[config.mk]
export PLATFORM = ihp-sg13g2
export DESIGN_NAME = axis_fifo_uart_rx
export DESIGN_NICKNAME = d
export VERILOG_FILES = /design/src/rtl/axis_fifo_uart_rx_pkg.sv /design/src/rtl/sync_fifo.sv /design/src/rtl/uart_rx.sv /design/src/rtl/axis_fifo_uart_rx.sv
export SDC_FILE = /design/constraint.sdc
export NUM_CORES = 1
export LEC_CHECK = 0
export ABC_AREA = 1
export BUFFER_PORTS_ARGS = -buffer_cell sg13g2_buf_2
export CAP_MARGIN = 20
export CORE_AREA = 25 25 167 170
export CTS_CLUSTER_SIZE = 4
export DETAILED_ROUTE_END_ITERATION = 7
export DIE_AREA = 0 0 192 195
export GPL_TIMING_DRIVEN = 0
export MAX_ROUTING_LAYER = Metal4
export PLACE_DENSITY = 0.65
export RECOVER_POWER = 25
export SYNTH_ARGS = -nofsm -noshare
export SYNTH_HDL_FRONTEND = slang
export SYNTH_SLANG_ARGS = --single-unit
[constraint.sdc]
create_clock -name clk -period 2.3 [get_ports clk]
set_clock_uncertainty 0.15 [all_clocks]
set_input_delay 0 -clock clk [delete_from_list [all_inputs] [get_ports clk]]
set_output_delay 0 -clock clk [all_outputs]
set_load 0.01 [all_outputs]
[src/rtl/axis_fifo_uart_rx_pkg.sv]
// Shared definitions for the FIFO-buffered UART receiver: bit-timing
// derivation, receiver FSM states and FIFO pointer sizing.
package axis_fifo_uart_rx_pkg;

    typedef enum logic [1:0] {
        IDLE,
        START,
        DATA,
        STOP
    } rx_state_t;

    // Clocks per bit; integer floor of the clock/baud ratio.
    function automatic int bit_cycles(input int clk_rate, input int baud);
        return clk_rate / baud;
    endfunction

    function automatic int half_cycles(input int bit_cyc);
        return bit_cyc / 2;
    endfunction

    function automatic int ptr_width(input int depth);
        return (depth > 1) ? $clog2(depth) : 1;
    endfunction

endpackage

[src/rtl/sync_fifo.sv]
// Single-clock first-word-fall-through FIFO; a write when full is accepted
// only if a read in the same cycle frees a slot.
module sync_fifo
    import axis_fifo_uart_rx_pkg::*;
#(
    parameter int WIDTH = 9,
    parameter int DEPTH = 8
) (
    input  logic             clk,
    input  logic             rst,
    input  logic             wr_en,
    input  logic [WIDTH-1:0] wr_data,
    output logic             full,
    input  logic             rd_en,
    output logic [WIDTH-1:0] rd_data,
    output logic             empty
);

    localparam int PW = ptr_width(DEPTH);
    localparam logic [PW:0] FULL_CNT = (PW + 1)'(DEPTH);

    logic [WIDTH-1:0] mem [DEPTH];
    logic [PW-1:0]    wr_ptr;
    logic [PW-1:0]    rd_ptr;
    logic [PW:0]      count;
    logic             wr_ok;
    logic             rd_ok;

    assign rd_ok = rd_en & ~empty;
    assign wr_ok = wr_en & (~full | rd_ok);

    // NOTE: the storage array is deliberately left without reset; only the
    // pointers and count define what is valid, and the array maps to RAM.
    always_ff @(posedge clk) begin
        if (wr_ok) mem[wr_ptr] <= wr_data;
    end

    always_ff @(posedge clk or negedge rst) begin
        if (!rst) begin
            wr_ptr <= '0;
            rd_ptr <= '0;
            count  <= '0;
        end else begin
            if (wr_ok) wr_ptr <= wr_ptr + PW'(1);
            if (rd_ok) rd_ptr <= rd_ptr + PW'(1);
            case ({wr_ok, rd_ok})
                2'b10:   count <= count + (PW + 1)'(1);
                2'b01:   count <= count - (PW + 1)'(1);
                default: count <= count;
            endcase
        end
    end

    assign full    = (count == FULL_CNT);
    assign empty   = (count == '0);
    assign rd_data = mem[rd_ptr];

endmodule

[src/rtl/uart_rx.sv]
// 8N1-style serial deserializer: input synchronizer, start/data/stop FSM,
// LSB-first shift register, framing-error detection.
module uart_rx
    import axis_fifo_uart_rx_pkg::*;
#(
    parameter int WIDTH    = 8,
    parameter int CLK_RATE = 100000000,
    parameter int BAUD     = 115200
) (
    input  logic             clk,
    input  logic             rst,
    input  logic             rx,
    output logic [WIDTH-1:0] word_data,
    output logic             word_valid,
    output logic             frame_err,
    output logic             start_det
);

    localparam int BIT_CYC = bit_cycles(CLK_RATE, BAUD);
    localparam int HALF    = half_cycles(BIT_CYC);
    localparam int CW      = $clog2(BIT_CYC);
    localparam int BW      = $clog2(WIDTH);

    localparam logic [CW-1:0] BIT_LAST  = CW'(BIT_CYC - 1);
    localparam logic [CW-1:0] HALF_LAST = CW'(HALF - 1);
    localparam logic [BW-1:0] IDX_LAST  = BW'(WIDTH - 1);

    logic             rx_meta;
    logic             rx_sync;
    logic             rx_prev;
    logic             fall;
    logic             tick;
    rx_state_t        state;
    rx_state_t        state_nxt;
    logic [CW-1:0]    cnt;
    logic [BW-1:0]    bit_idx;
    logic [WIDTH-1:0] shift;

    // NOTE: the synchronizer flops reset to the idle-high line level so that
    // releasing reset never manufactures a falling edge.
    always_ff @(posedge clk or negedge rst) begin
        if (!rst) begin
            rx_meta <= 1'b1;
            rx_sync <= 1'b1;
            rx_prev <= 1'b1;
        end else begin
            rx_meta <= rx;
            rx_sync <= rx_meta;
            rx_prev <= rx_sync;
        end
    end

    assign fall      = rx_prev & ~rx_sync;
    assign start_det = (state == IDLE) && fall;

    // NOTE: every output of this block is given a default before the case so
    // that no path leaves it unassigned and infers a latch.
    always_comb begin
        state_nxt = state;
        tick      = 1'b0;
        case (state)
            IDLE: begin
                if (fall) state_nxt = START;
            end
            START: begin
                tick = (cnt == HALF_LAST);
                if (tick) state_nxt = rx_sync ? IDLE : DATA;
            end
            DATA: begin
                tick = (cnt == BIT_LAST);
                if (tick && bit_idx == IDX_LAST) state_nxt = STOP;
            end
            STOP: begin
                tick = (cnt == BIT_LAST);
                if (tick) state_nxt = IDLE;
            end
            default: state_nxt = IDLE;
        endcase
    end

    always_ff @(posedge clk or negedge rst) begin
        if (!rst) state <= IDLE;
        else      state <= state_nxt;
    end

    always_ff @(posedge clk or negedge rst) begin
        if (!rst) begin
            cnt        <= '0;
            bit_idx    <= '0;
            shift      <= '0;
            word_valid <= 1'b0;
            frame_err  <= 1'b0;
        end else begin
            if (state == IDLE || tick) cnt <= '0;
            else                       cnt <= cnt + CW'(1);

            if (state != DATA) bit_idx <= '0;
            else if (tick)     bit_idx <= bit_idx + BW'(1);

            if (state == DATA && tick) shift <= {rx_sync, shift[WIDTH-1:1]};

            // Stop-bit verdict is reported the cycle after the sample.
            word_valid <= (state == STOP) && tick && rx_sync;
            frame_err  <= (state == STOP) && tick && !rx_sync;
        end
    end

    assign word_data = shift;

endmodule

[src/rtl/axis_fifo_uart_rx.sv]
// UART receiver feeding a FIFO presented as an AXI-Stream master.
// Define UART_RX_IDLE_LAST_EN to mark packet ends (tlast) by idle gaps.
module axis_fifo_uart_rx
    import axis_fifo_uart_rx_pkg::*;
#(
    parameter int WIDTH     = 8,
    parameter int DEPTH     = 8,
    parameter int CLK_RATE  = 100000000,
    parameter int BAUD      = 115200,
    parameter int IDLE_BITS = 2
) (
    input  logic             clk,
    input  logic             rst,
    input  logic             uart_rx,
    output logic [WIDTH-1:0] m_axis_data,
    output logic             m_axis_valid,
    output logic             m_axis_last,
    input  logic             m_axis_ready,
    output logic             frame_err,
    output logic             overrun
);

    if ((DEPTH < 2) || ((DEPTH & (DEPTH - 1)) != 0)) begin : g_bad_depth
        $error("DEPTH must be a power of two and at least 2");
    end
    if (IDLE_BITS < 1) begin : g_bad_idle
        $error("IDLE_BITS must be at least 1");
    end

    logic [WIDTH-1:0] word_data;
    logic             word_valid;
    logic             start_det;
    logic             push_req;
    logic [WIDTH-1:0] push_data;
    logic             push_last;
    logic             pop;
    logic             full;
    logic             empty;
    logic [WIDTH:0]   head;

    uart_rx #(
        .WIDTH    (WIDTH),
        .CLK_RATE (CLK_RATE),
        .BAUD     (BAUD)
    ) u_rx (
        .clk        (clk),
        .rst        (rst),
        .rx         (uart_rx),
        .word_data  (word_data),
        .word_valid (word_valid),
        .frame_err  (frame_err),
        .start_det  (start_det)
    );

`ifdef UART_RX_IDLE_LAST_EN
    localparam int BIT_CYC  = bit_cycles(CLK_RATE, BAUD);
    localparam int IDLE_TOT = IDLE_BITS * BIT_CYC;
    localparam int IW       = $clog2(IDLE_TOT + 1);

    logic             hold_valid;
    logic [WIDTH-1:0] hold_data;
    logic [IW-1:0]    idle_cnt;
    logic             idle_done;

    // idle_cnt equals the number of cycles since the held word's stop sample.
    assign idle_done = (idle_cnt == IW'(IDLE_TOT));

    always_comb begin
        push_req  = 1'b0;
        push_data = hold_data;
        push_last = 1'b0;
        if (hold_valid) begin
            if (frame_err || (idle_done && !start_det)) begin
                push_req  = 1'b1;
                push_last = 1'b1;
            end else if (start_det) begin
                push_req = 1'b1;
            end
        end
    end

    always_ff @(posedge clk or negedge rst) begin
        if (!rst) begin
            hold_valid <= 1'b0;
            hold_data  <= '0;
            idle_cnt   <= '0;
        end else begin
            if (push_req) hold_valid <= 1'b0;
            if (word_valid) begin
                hold_valid <= 1'b1;
                hold_data  <= word_data;
                idle_cnt   <= IW'(2);
            end else if (hold_valid && !idle_done) begin
                idle_cnt <= idle_cnt + IW'(1);
            end
        end
    end
`else
    logic unused_start_det;

    assign unused_start_det = start_det;
    assign push_req         = word_valid;
    assign push_data        = word_data;
    assign push_last        = 1'b0;
`endif

    assign pop = m_axis_valid & m_axis_ready;

    sync_fifo #(
        .WIDTH (WIDTH + 1),
        .DEPTH (DEPTH)
    ) u_fifo (
        .clk     (clk),
        .rst     (rst),
        .wr_en   (push_req),
        .wr_data ({push_last, push_data}),
        .full    (full),
        .rd_en   (pop),
        .rd_data (head),
        .empty   (empty)
    );

    // A pop in the same cycle frees the slot, so only a blocked push overruns.
    assign overrun      = push_req & full & ~pop;
    assign m_axis_valid = ~empty;
    assign m_axis_data  = m_axis_valid ? head[WIDTH-1:0] : '0;
    assign m_axis_last  = m_axis_valid & head[WIDTH];

endmodule

# Word-level counts from Yosys, hierarchy flattened

Memory sizes are Yosys's and may differ from the RTL's.
Index checks and enable logic that the tools add are counted.

Add/sub/neg operators: 6
Multiply operators: 0
Divide/modulo/power cells: 0
Order comparisons: 0
Eq/ne operators: 14
Shift operators: 0
Muxes and demuxes: 14
Bitwise gates (word level): 12
Reduce and logical (&&, ||, !) cells: 13

Operator list:

| cell                                                                     | count |
|---|---|
| 10-bit by 1-bit adder with 10-bit output (second input constant)         | 1 |
| 10-bit == test (second input constant)                                   | 1 |
| 10-bit by 9-bit == test with 1-bit output (second input constant)        | 1 |
| 10-bit 2-to-1 mux                                                        | 1 |
| 2-bit 2-to-1 mux                                                         | 5 |
| 3-bit by 1-bit adder with 3-bit output (second input constant)           | 3 |
| 8-bit 2-to-1 mux                                                         | 1 |
| 2-bit by 1-bit inequality test with 1-bit output (second input constant) | 4 |
| 2-bit one-hot mux with 4 select lines                                    | 1 |
| 4-bit one-hot mux with 2 select lines                                    | 1 |
| 1-bit AND                                                                | 6 |
| 2-bit == test (second input constant)                                    | 3 |
| 3-bit 2-to-1 mux                                                         | 2 |
| 1-bit logical AND                                                        | 5 |
| 4-bit by 1-bit adder with 4-bit output (second input constant)           | 1 |
| 2-bit by 1-bit == test with 1-bit output (second input constant)         | 2 |
| 4-bit == test (second input constant)                                    | 1 |
| 4-bit logical NOT                                                        | 1 |
| 1-bit inverter                                                           | 4 |
| 4-bit AND reduction                                                      | 1 |
| 2-bit nonzero test                                                       | 2 |
| 4-bit by 1-bit subtractor with 4-bit output (second input constant)      | 1 |
| 3-bit == test (second input constant)                                    | 1 |
| 2-bit logical NOT                                                        | 1 |
| other kinds (8)                                                          | 9 |

Register bits: 38
Latch bits: 0
Bits in writable memories: 64
ROM bits: 0
Bits of input ports: 4
Output and inout bits: 12
Logic and storage cells: 72
Memories: 1

Memory list:

| memory     | depth | bits a word | rd ports | clocked after Yosys merged registers in | wr ports | line            | source |
|---|---|---|---|---|---|---|---|
| u_fifo.mem | 8     | 8           | 1        | 0                                       | 1        | sync_fifo.sv:22 | `logic [WIDTH-1:0] mem [DEPTH];` |

# Logic depth before layout (Yosys ltp)

Gate-level depths: netlist of run 1.

Word-level depth: 8
Gate-level depth with buffers: 11
Gate-level depth less buffers: 11

# Modules after synthesis

Synthesis of run 1 repeated with hierarchy kept, for this count alone.

Cell total of the unflattened synthesis: 627
Area total of the unflattened synthesis: 9757.4 µm²

Modules (own cells, without submodules):

| module            | times used | cells an instance | area each (µm²) | seq. area each (µm²) |
|---|---|---|---|---|
| sync_fifo         | 1          | 468               | 7231.8          | 4017.1 |
| uart_rx           | 1          | 143               | 2320.6          | 1371.7 |
| axis_fifo_uart_rx | 1          | 16                | 205.0           | 0.0 |

# Worst setup path after synthesis of run 1

No wires, ideal clock.

Path type: register to register
Start point: register u_rx.cnt[0]
End point: register u_rx.shift[0] (netlist: u_rx.word_data[0])
Library setup time: 0.128 ns
Arrival time: 0.894 ns
Required time: 2.022 ns
Slack: 1.128 ns
Cell stages (with the launch flop): 9
Buffers on the path: 2
Period minus slack after synthesis: 1.172 ns
Path through: dfrbpq_1 > nand2_2 > nor2_1 > nand4_1 > nor2_2 > nand2_2 > buf_8 > buf_16 > o21ai_1

Longest elaborated chain between the ends: 3
Elaborated cells between the ends (all ways): 4
Those cells by class: eq/ne: 2; mux: 1; reduce/logical: 1

Ends and longest elaborated chain:

| what                                                                               | line                                        | source |
|---|---|---|
| start: declaration                                                                 | uart_rx.sv:35                               | `logic [CW-1:0] cnt;` |
| start signal: assignment                                                           | uart_rx.sv:95                               | `else cnt <= cnt + CW'(1);` |
| 10-bit by 9-bit == test with 1-bit output / 10-bit == test (equally long branches) | uart_rx.sv:66, uart_rx.sv:70, uart_rx.sv:74 |  |
| 1-bit one-hot mux with 2 select lines (*)                                          | uart_rx.sv:61                               | `case (state)` |
| 1-bit logical AND (*)                                                              | uart_rx.sv:100                              | `if (state == DATA && tick) shift <= {rx_sync, shift[WIDTH-1:1]};` |
| end signal: assignment                                                             | uart_rx.sv:100                              |  |
| end: declaration                                                                   | uart_rx.sv:37                               | `logic [WIDTH-1:0] shift;` |

Mark *: on every way between the ends. The rest lies on a longest branch, timed or not.
A chain may end at the register's enable or synchronous reset.

# Worst setup path after layout of run 1

Start point: register u_fifo.rd_ptr[0]
End point: output m_axis_data[2]

Longest elaborated chain between the ends: 2

Ends and longest elaborated chain:

| what                     | line                     | source |
|---|---|---|
| start: declaration       | sync_fifo.sv:24          | `logic [PW-1:0] rd_ptr;` |
| start signal: assignment | sync_fifo.sv:45          | `if (rd_ok) rd_ptr <= rd_ptr + PW'(1);` |
| memory read 8 x 8 bit    | --                       |  |
| 8-bit 2-to-1 mux         | axis_fifo_uart_rx.sv:126 | `assign m_axis_data = m_axis_valid ? head[WIDTH-1:0] : '0;` |
| end: declaration         | axis_fifo_uart_rx.sv:15  | `output logic [WIDTH-1:0] m_axis_data,` |

No other way between the ends.

==> impl_metrics.ini, run 1 <==
[outcome]
status = finished with violations
violations = max-fanout violations

[place]
dpl_cell_area_sq_mm = 0.00966
place.gp.congestion = 0.594
portBuffers = 14
dp.cells = 630
dp_hpwl_microns = 12100

[final_layout]
nFillCells = 1108
area_growth_pct = 18.7
final_util_pct = 53.2
multi_input_area_sq_mm = 0.00316
finalInstanceArea_sq_mm = 0.0105
regArea_sq_mm = 0.00500
n_antenna_cell = 0
drive_above_1_share_pct = 11.1
fin_nets = 656
fin_cells = 660

[clocking]
cts_tree = built
clk_path_buf_depth = 2
cts_root_buffer = buf_8
hold_buffers = 3
clock_latency_ns = 0.29
htreeDepth = 4
cts.sinks = 102
cts.clk_slew.worst_paths_ns = 0.03
cts_resized = 0
cts_setup_buffers = 0
cts_made_buffers = 17

[detailed_routing]
drc = 0
wl_metal4_microns = 598
final_antenna_net_count = 0
drt-wirelength-per-cell_microns = 24.4
wl_metal2_microns = 8180
viasPerCell = 5.65
routed_wl_microns = 16100
num_vias = 3728
highest_layer = Metal4
drt_iter0_markers = 178
wl_metal3_microns = 7310
first_pass_iters = 4

[pwr]
power-per-cell-area_mw_per_mm2 = 487
switching_share_pct = 22.7
p_leak_nw = 635
vdd.ir_drop.worst_v = 0.00963
pwr-share-seq_pct = 51.0
power_frac_comb_pct = 18.0
p_sw_mw = 1.16
power.internal_mw = 3.95
p_clk_share_pct = 31.1

[sta]
whs_ns = 0.0339
setup_tns_ns = 0
setup_violations = 0
drv_slew = 0
slew_headroom_pct = 87.7
hold_violations = 0
final.period_utilization_pct = 79.2
worstMarginPinSlew_ns = 0.308
fmax_ghz = 0.549
fanout_violations = 1
fin_crit_ns = 1.82
rsz0062_at_grt = no

[floorplanning]
start_util_pct = 44.8
die_h_microns = 195
rows = 37
core_sq_mm = 0.0197
nWellTaps = 0
die-area_sq_mm = 0.0374
die_x_microns = 192
io_pins = 16

[worst_setup_path]
crit_arrival_ns = 1.67
path_common_cell = buf_2
cp-end-kind = primary output
worst_r2r_path_depth = 8
cp_slowest_stage_delay_ns = 0.19
crit_path_top_delay_cell = dfrbpq_1
timing.rr.end = u_fifo.mem[3][1]
worstSetupPathType = register to primary output
critPathMaxFanout = 8
reg2reg_from = u_fifo.count[0]
crit_buf_inv = 5
start_kind = register
crit_family = buffers and inverters
critPathRequiredTime_ns = 2.15
crit_chain = buf_2, buf_1, nor2_2, buf_2, buf_1, a22oi_1, nand3_1, and3_1, buf_2
reg2reg_slack_ns = 0.58

[worst_hold_path]
min_from = uart_rx
holdPathEnd = u_rx.rx_meta
min_path_type = input pin to register
hold_path_depth = 3

[logic_synthesis]
synth-seq-area-share_pct = 56.5
synth_top_area_share_pct = 56.5
synth_common_cells = 102 x dfrbpq_1, 99 x nand2_1, 79 x o21ai_1
syn_inst = 521
syn_area_per_cell_sq_um = 17.0
yosysUniqueCellTypes = 28
ys_seq_elements = 102
synth_area_sq_mm = 0.00885
synthTopCellsByArea = dfrbpq_1 56%, nand2_1 8.1%, o21ai_1 8.1%
synth.most_common_cell = dfrbpq_1
ys.flop_type = dfrbpq_1
yosys_warnings = 1
yosysTopAreaCell = dfrbpq_1

[global_route]
grt_max_degree = 17
track_usage_pct = 8.22
grt_overflow = 0
antenna_found_initial = 0
grt_pass1_wl_microns = 25200
grt_pass1_vias = 3860

[flow_run]
cap_violations = 0
==> layer usage <==
layer,vias up,global-route usage [%]
Metal5,-,-
Metal4,0,0
Metal3,68,9.98
Metal2,1654,14.2
Metal1,2006,-
==> stage by stage <==
step	setup slack [ns]	power [mW]
3_5_place_dp	0.595	3.54
5_1_grt	0.329	5.33
6_report	0.477	5.11
4_1_cts	0.453	5.14
3_3_place_gp	0.957	3.49
2_1_floorplan	1.13	3.22
==> worst min-delay path: stages <==
cell and delay, ns:
dlygate4sd3_1 0.35, buf_2 0.07, inv_1 0.02
==> area by class of cell <==
cell class	instances	share of cell area (%)
repair buffers	49	3.87
multi-input cells	354	30.1
inverters	37	2.06
clock buffers	17	7.14
clock inverters	10	0.518
plain buffers	26	4.23
tie cells	65	4.49
flip-flops and latches	102	47.6
==> worst max-delay path by stage <==
stage / cells after the start / end / start
after global placement: 8 / u_fifo.mem[0][6] / u_fifo.count[0]
final: 9 / m_axis_data[2] / u_fifo.rd_ptr[0]
after CTS: 9 / m_axis_data[2] / u_fifo.rd_ptr[0]
after detailed placement: 10 / u_rx.word_data[6] / u_rx.cnt[0]
after floorplan: 8 / u_rx.word_data[0] / u_rx.cnt[0]
after global routing: 9 / m_axis_data[2] / u_fifo.rd_ptr[0]
==> registers in the layout (all words and copies together) (netlist names), 2 cells and up <==
name            flops
u_rx.word_data      8
u_fifo.wr_ptr       3
u_rx.cnt           10
u_rx.state          2
u_rx.bit_idx        3
u_fifo.mem         64
u_fifo.count        4
u_fifo.rd_ptr       3
==> power by group through the flow <==
stage | logic [mW] | clock network [mW] | registers, mW
5_1_grt | 1.03 | 1.68 | 2.61
2_1_floorplan | 0.612 | 0 | 2.61
4_1_cts | 0.920 | 1.62 | 2.60
6_report | 0.917 | 1.59 | 2.60
3_5_place_dp | 0.914 | 0 | 2.62
3_3_place_gp | 0.866 | 0 | 2.62
==> kinds of logic (layout without fill, tap and decap cells) <==
logic type             after synthesis  count (layout)  synth area share, %
AND/OR/NAND/NOR                    242             242                 23.5
flip-flops                         102             102                 56.5
AO/OA/AOI/OAI                      101             101                 10.6
buffers and inverters               63             139                 7.47
XOR/XNOR                            11              11                 1.80
other                                2              65                0.164
==> placed cells by master, fill, tap and decap left out, drive strengths merged <==
master       Yosys  final
a21oi           11     11
a22oi           11     11
and3             8      8
buf             26     89
dfrbpq         102    102
dlygate4sd3      0      3
inv             37     47
nand2          110    110
nand2b          35     35
nand3           46     46
nand4            3      3
nor2            25     25
nor2b            4      4
nor3             9      9
nor4             2      2
o21ai           79     79
tiehi            1     64
tielo            1      1
xnor2           11     11
Note: power is estimated with default switching activity, not from simulation.
==> inputs of run 2 (changes only) <==
Settings changed: PLACE_DENSITY 0.65 to 0.68.
Clock period 2.3 ns to 1.6 ns, I/O delays scaled along.
==> run 2 against run 1 <==
Effect of this change: the flow still finishes with violations (max-fanout violations); register-to-register slack worse by 0.49 ns; combinational power rose by 66%; wire length grew 6.0%; first-iteration DRC count is 49% higher; via count grew 4.2%; clock power grew 44%; count of clock-buffer cells in the layout unchanged; critical path type is now register to register; largest power group unchanged.
==> impl_metrics.ini, run 2 (same netlist as run 1, synthesis figures left out) <==
[outcome]
status = finished with violations
violations = max-fanout violations

[global_route]
grt_pass1_vias = 3916
grt_overflow = 0
antenna_found_initial = 0
track_usage_pct = 8.63
grt_pass1_wl_microns = 26600
grt_max_degree = 17

[clocking]
clock_latency_ns = 0.30
cts_root_buffer = buf_8
cts_tree = built
clk_path_buf_depth = 2
cts.clk_slew.worst_paths_ns = 0.03
htreeDepth = 4
cts_made_buffers = 17
cts.sinks = 102

[detailed_routing]
first_pass_iters = 4
wl_metal3_microns = 7430
wl_metal2_microns = 8790
viasPerCell = 5.83
drt-wirelength-per-cell_microns = 25.6
drt_iter0_markers = 265
drc = 0
wl_metal4_microns = 828
final_antenna_net_count = 0
num_vias = 3886
routed_wl_microns = 17000

[floorplanning]
io_pins = 16
start_util_pct = 44.8
nWellTaps = 0
die_x_microns = 192
rows = 37
core_sq_mm = 0.0197
die_h_microns = 195
die-area_sq_mm = 0.0374

[place]
portBuffers = 14
place.gp.congestion = 0.615
dpl_cell_area_sq_mm = 0.00966
dp_hpwl_microns = 12500

[final_layout]
drive_above_1_share_pct = 14.4
layout_commonest_cell = nand2_1
area_growth_pct = 21.1
multi_input_area_sq_mm = 0.00318
largest_reg_flops = 64
nFillCells = 1052
max_flop_register = u_fifo.mem
layout_common_cells = 99 x nand2_1, 98 x dfrbpq_1, 79 x o21ai_1
fin_nets = 663
n_antenna_cell = 0
regArea_sq_mm = 0.00500
finalInstanceArea_sq_mm = 0.0107

[worst_setup_path]
crit_path_top_delay_cell = dfrbpq_1
timing.rr.end = u_fifo.mem[3][1]
cp_slowest_stage_delay_ns = 0.22
start_kind = register
crit_arrival_ns = 1.53
reg2reg_from = u_fifo.count[2]
crit_chain = nor2_2, nand4_1, nand2_2, nor3_2, nand2_2, buf_4, buf_1, o21ai_1
reg2reg_slack_ns = 0.09
worst_r2r_path_depth = 8
path_common_cell = nand2_2
cp-end-kind = register
critPathRequiredTime_ns = 1.62
worstSetupPathType = register to register
critPathMaxFanout = 8

[pwr]
pwr-share-seq_pct = 49.6
switching_share_pct = 23.0
p_leak_nw = 635
p_sw_mw = 1.74
power_frac_comb_pct = 20.1
p_total_mw = 7.56
vdd.ir_drop.worst_v = 0.0100
p_clk_share_pct = 30.3
power.internal_mw = 5.82
power-per-cell-area_mw_per_mm2 = 706

[sta]
fmax_ghz = 0.663
hold_violations = 0
fin_crit_ns = 1.51
setup_violations = 0
rsz0062_at_grt = yes
setup_tns_ns = 0
final.period_utilization_pct = 94.3
whs_ns = 0.0523
drv_slew = 0
worstMarginPinSlew_ns = 0.307
fanout_violations = 1
slew_headroom_pct = 87.8

[worst_hold_path]
min_path_type = register to register
holdPathEnd = u_rx.rx_sync
min_from = u_rx.rx_meta
hold_path_depth = 0

[flow_run]
cap_violations = 0
==> run 2: stage by stage <==
step / cells / setup WS [ns] / utilization, %
6_report: 667 / 0.0917 / 54.3
5_1_grt: 667 / -0.0150 / 54.3
4_1_cts: 663 / -0.0111 / 53.5
3_5_place_dp: 630 / -0.0989 / 49.0
3_3_place_gp: 598 / 0.266 / 47.8
2_1_floorplan: 584 / 0.428 / -
==> run 2: per-layer routing <==
metal   global-route usage, %  vias to the layer above  part of all wire (%)
Metal3                   10.1                       99                    44
Metal2                   15.3                     1758                    52
Metal4                  0.128                        0                   4.9
Metal5                      -                        -                     0
Metal1                      -                     2029                     -
==> run 2: critical path: cells and delay by family (launching register included) <==
family | cells | cell delay, ns
AO/OA/AOI/OAI | 1 | 0.13
buffers and inverters | 2 | 0.28
flip-flops | 1 | 0.22
AND/OR/NAND/NOR | 5 | 0.60
==> run 2: worst max-delay path by stage <==
stage                         to  cells after the start        startpoint  slack, ns
6_report        u_fifo.mem[3][1]                      8   u_fifo.count[2]       0.09
5_1_grt           m_axis_data[2]                      9  u_fifo.rd_ptr[0]      -0.01
4_1_cts           m_axis_data[2]                      9  u_fifo.rd_ptr[0]      -0.01
3_5_place_dp   u_rx.word_data[1]                     10       u_rx.cnt[0]       -0.1
3_3_place_gp    u_fifo.mem[0][6]                      8   u_fifo.count[0]       0.27
2_1_floorplan  u_rx.word_data[0]                      8       u_rx.cnt[0]       0.43
==> run 2: layout make-up <==
class	instances	share of cell area, %
tie cells	65	4.40
clock inverters	10	0.508
multi-input cells	354	29.6
repair buffers	56	5.33
clock buffers	17	6.99
inverters	37	2.13
plain buffers	26	4.30
flip-flops and latches	102	46.7
==> run 2: power by group through the flow <==
stage	Sequential [mW]	Combinational, mW	Clock, mW
2_1_floorplan	3.75	0.879	0
3_3_place_gp	3.77	1.25	0
3_5_place_dp	3.77	1.34	0
4_1_cts	3.74	1.37	2.31
5_1_grt	3.76	1.67	2.42
6_report	3.75	1.52	2.29
==> run 2: repair_timing <==
action | in CTS | in global routing
hold endpoints to repair | 9 | 0
setup buffers | 2 | 4
resized for setup | 7 | 26
pin swaps | 2 | 9
setup endpoints to repair | 18 | 31
hold buffers | 4 | 0
==> inputs of run 3 (changes only) <==
Settings changed: CTS_BUF_LIST set to sg13g2_buf_16.
==> run 3 against run 2 <==
Effect of this change: the run still ends with max-fanout violations unresolved; core utilization is 0.11 points lower; fmax is 0.61% higher; critical endpoint is now u_fifo.mem[5][6]; cell area is 0.20% lower; highest routed layer unchanged; die area stayed put; critical path type unchanged; worst setup slack better by 0.0091 ns.
==> impl_metrics.ini, run 3 (same netlist as run 1, synthesis figures left out) <==
[place]
dp_hpwl_microns = 12500
dpl_cell_area_sq_mm = 0.00966
portBuffers = 14
place.gp.congestion = 0.615
pre_cts_slack_ns = -0.0989
dp.cells = 630

[flow_run]
cap_violations = 0

[worst_setup_path]
start_kind = register
reg2reg_from = u_fifo.count[2]
timing.rr.end = u_fifo.mem[5][6]
critPathMaxFanout = 8
worst_r2r_path_depth = 10
reg2reg_slack_ns = 0.10
startpoint = u_fifo.count[2]
crit_path_end = u_fifo.mem[5][6]
worstSetupPathType = register to register
crit_arrival_ns = 1.43
cp-end-kind = register
critPathRequiredTime_ns = 1.53

[detailed_routing]
drc = 0
first_pass_iters = 4
drt-wirelength-per-cell_microns = 25.5
routed_wl_microns = 17100
viasPerCell = 5.81
final_antenna_net_count = 0
drt_iter0_markers = 193
num_vias = 3903

[pwr]
power-per-cell-area_mw_per_mm2 = 702
vdd.ir_drop.worst_v = 0.00882
p_leak_nw = 633
p_total_mw = 7.51

[worst_hold_path]
min_path_type = register to register

[outcome]
status = finished with violations
violations = max-fanout violations

[sta]
rsz0062_at_grt = no
slew_headroom_pct = 87.8
setup_violations = 0
fanout_violations = 1
setup_ws_ns = 0.101
final.period_utilization_pct = 93.7
fin_crit_ns = 1.50
drv_slew = 0
worstMarginPinSlew_ns = 0.306
setup_tns_ns = 0
whs_ns = 0.0511
fmax_ghz = 0.667
hold_violations = 0

[floorplanning]
rows = 37
io_pins = 16
core_sq_mm = 0.0197
start_util_pct = 44.8
die-area_sq_mm = 0.0374
nWellTaps = 0
die_h_microns = 195
die_x_microns = 192

[final_layout]
final_util_pct = 54.2
largest_reg_flops = 64
drive_above_1_share_pct = 13.8
area_growth_pct = 20.9
finalInstanceArea_sq_mm = 0.0107
max_flop_register = u_fifo.mem
layout_commonest_cell = nand2_1
layout_common_cells = 99 x nand2_1, 97 x dfrbpq_1, 79 x o21ai_1
n_antenna_cell = 0
fin_nets = 668
fin_cells = 672

[global_route]
track_usage_pct = 8.63
grt_overflow = 0
grt_pass1_wl_microns = 26600
grt_max_degree = 17
antenna_found_initial = 0
grt_pass1_vias = 3903

[clocking]
cts.sinks = 102
cts_tree = built
cts_made_buffers = 17
htreeDepth = 4
cts.clk_slew.worst_paths_ns = 0.03
clock_latency_ns = 0.22
cts_root_buffer = buf_16
clk_path_buf_depth = 2
[run 3: layout make-up]
| cell class | count | area, sq um |
|---|---|---|
| fillers | 1063 | 9040 |
| flip-flops and latches | 102 | 5010 |
| multi-input cells | 354 | 3170 |
| clock buffers | 17 | 771 |
| repair buffers | 61 | 552 |
| tie cells | 65 | 472 |
| plain buffers | 26 | 445 |
| inverters | 37 | 223 |
| clock inverters | 10 | 54.4 |
[run 3: critical path: stages, from the launching register on]
cell and delay [ns]:
dfrbpq_2 0.20, nor2_2 0.07, nand4_1 0.18, nand2_2 0.11, nor2_1 0.09, nand3_1 0.06, buf_4 0.12, buf_8 0.08
buf_1 0.16, nand2_1 0.09, o21ai_1 0.06
[run 3: repair_timing]
action,4_1_cts,5_1_grt
pin swaps,2,9
endpoints found under the setup margin,16,31
hold buffers,3,0
gates resized for setup,4,22
setup buffers,2,10
endpoints found under the hold margin,5,0
[run 3: routing by layer]
layer	wire length, microns	up-vias	track usage [%]
Metal5	0	-	-
Metal3	7470	82	10.1
Metal2	9000	1786	15.3
Metal4	675	0	0.128
Metal1	-	2035	-
[run 3: how the worst min path moves through the flow]
stage	from	to	cells past startpoint
after floorplan	uart_rx	u_rx.rx_meta	1
after global routing	uart_rx	u_rx.rx_meta	3
after CTS	u_rx.rx_meta	u_rx.rx_sync	0
after global placement	uart_rx	u_rx.rx_meta	2
final	u_rx.rx_meta	u_rx.rx_sync	0
after detailed placement	uart_rx	u_rx.rx_meta	2
[run 3: report_power, final]
group,internal (mW),switching (mW),total [mW]
combinational,0.563,0.865,1.43
clock,1.55,0.775,2.33
sequential,3.66,0.0917,3.76
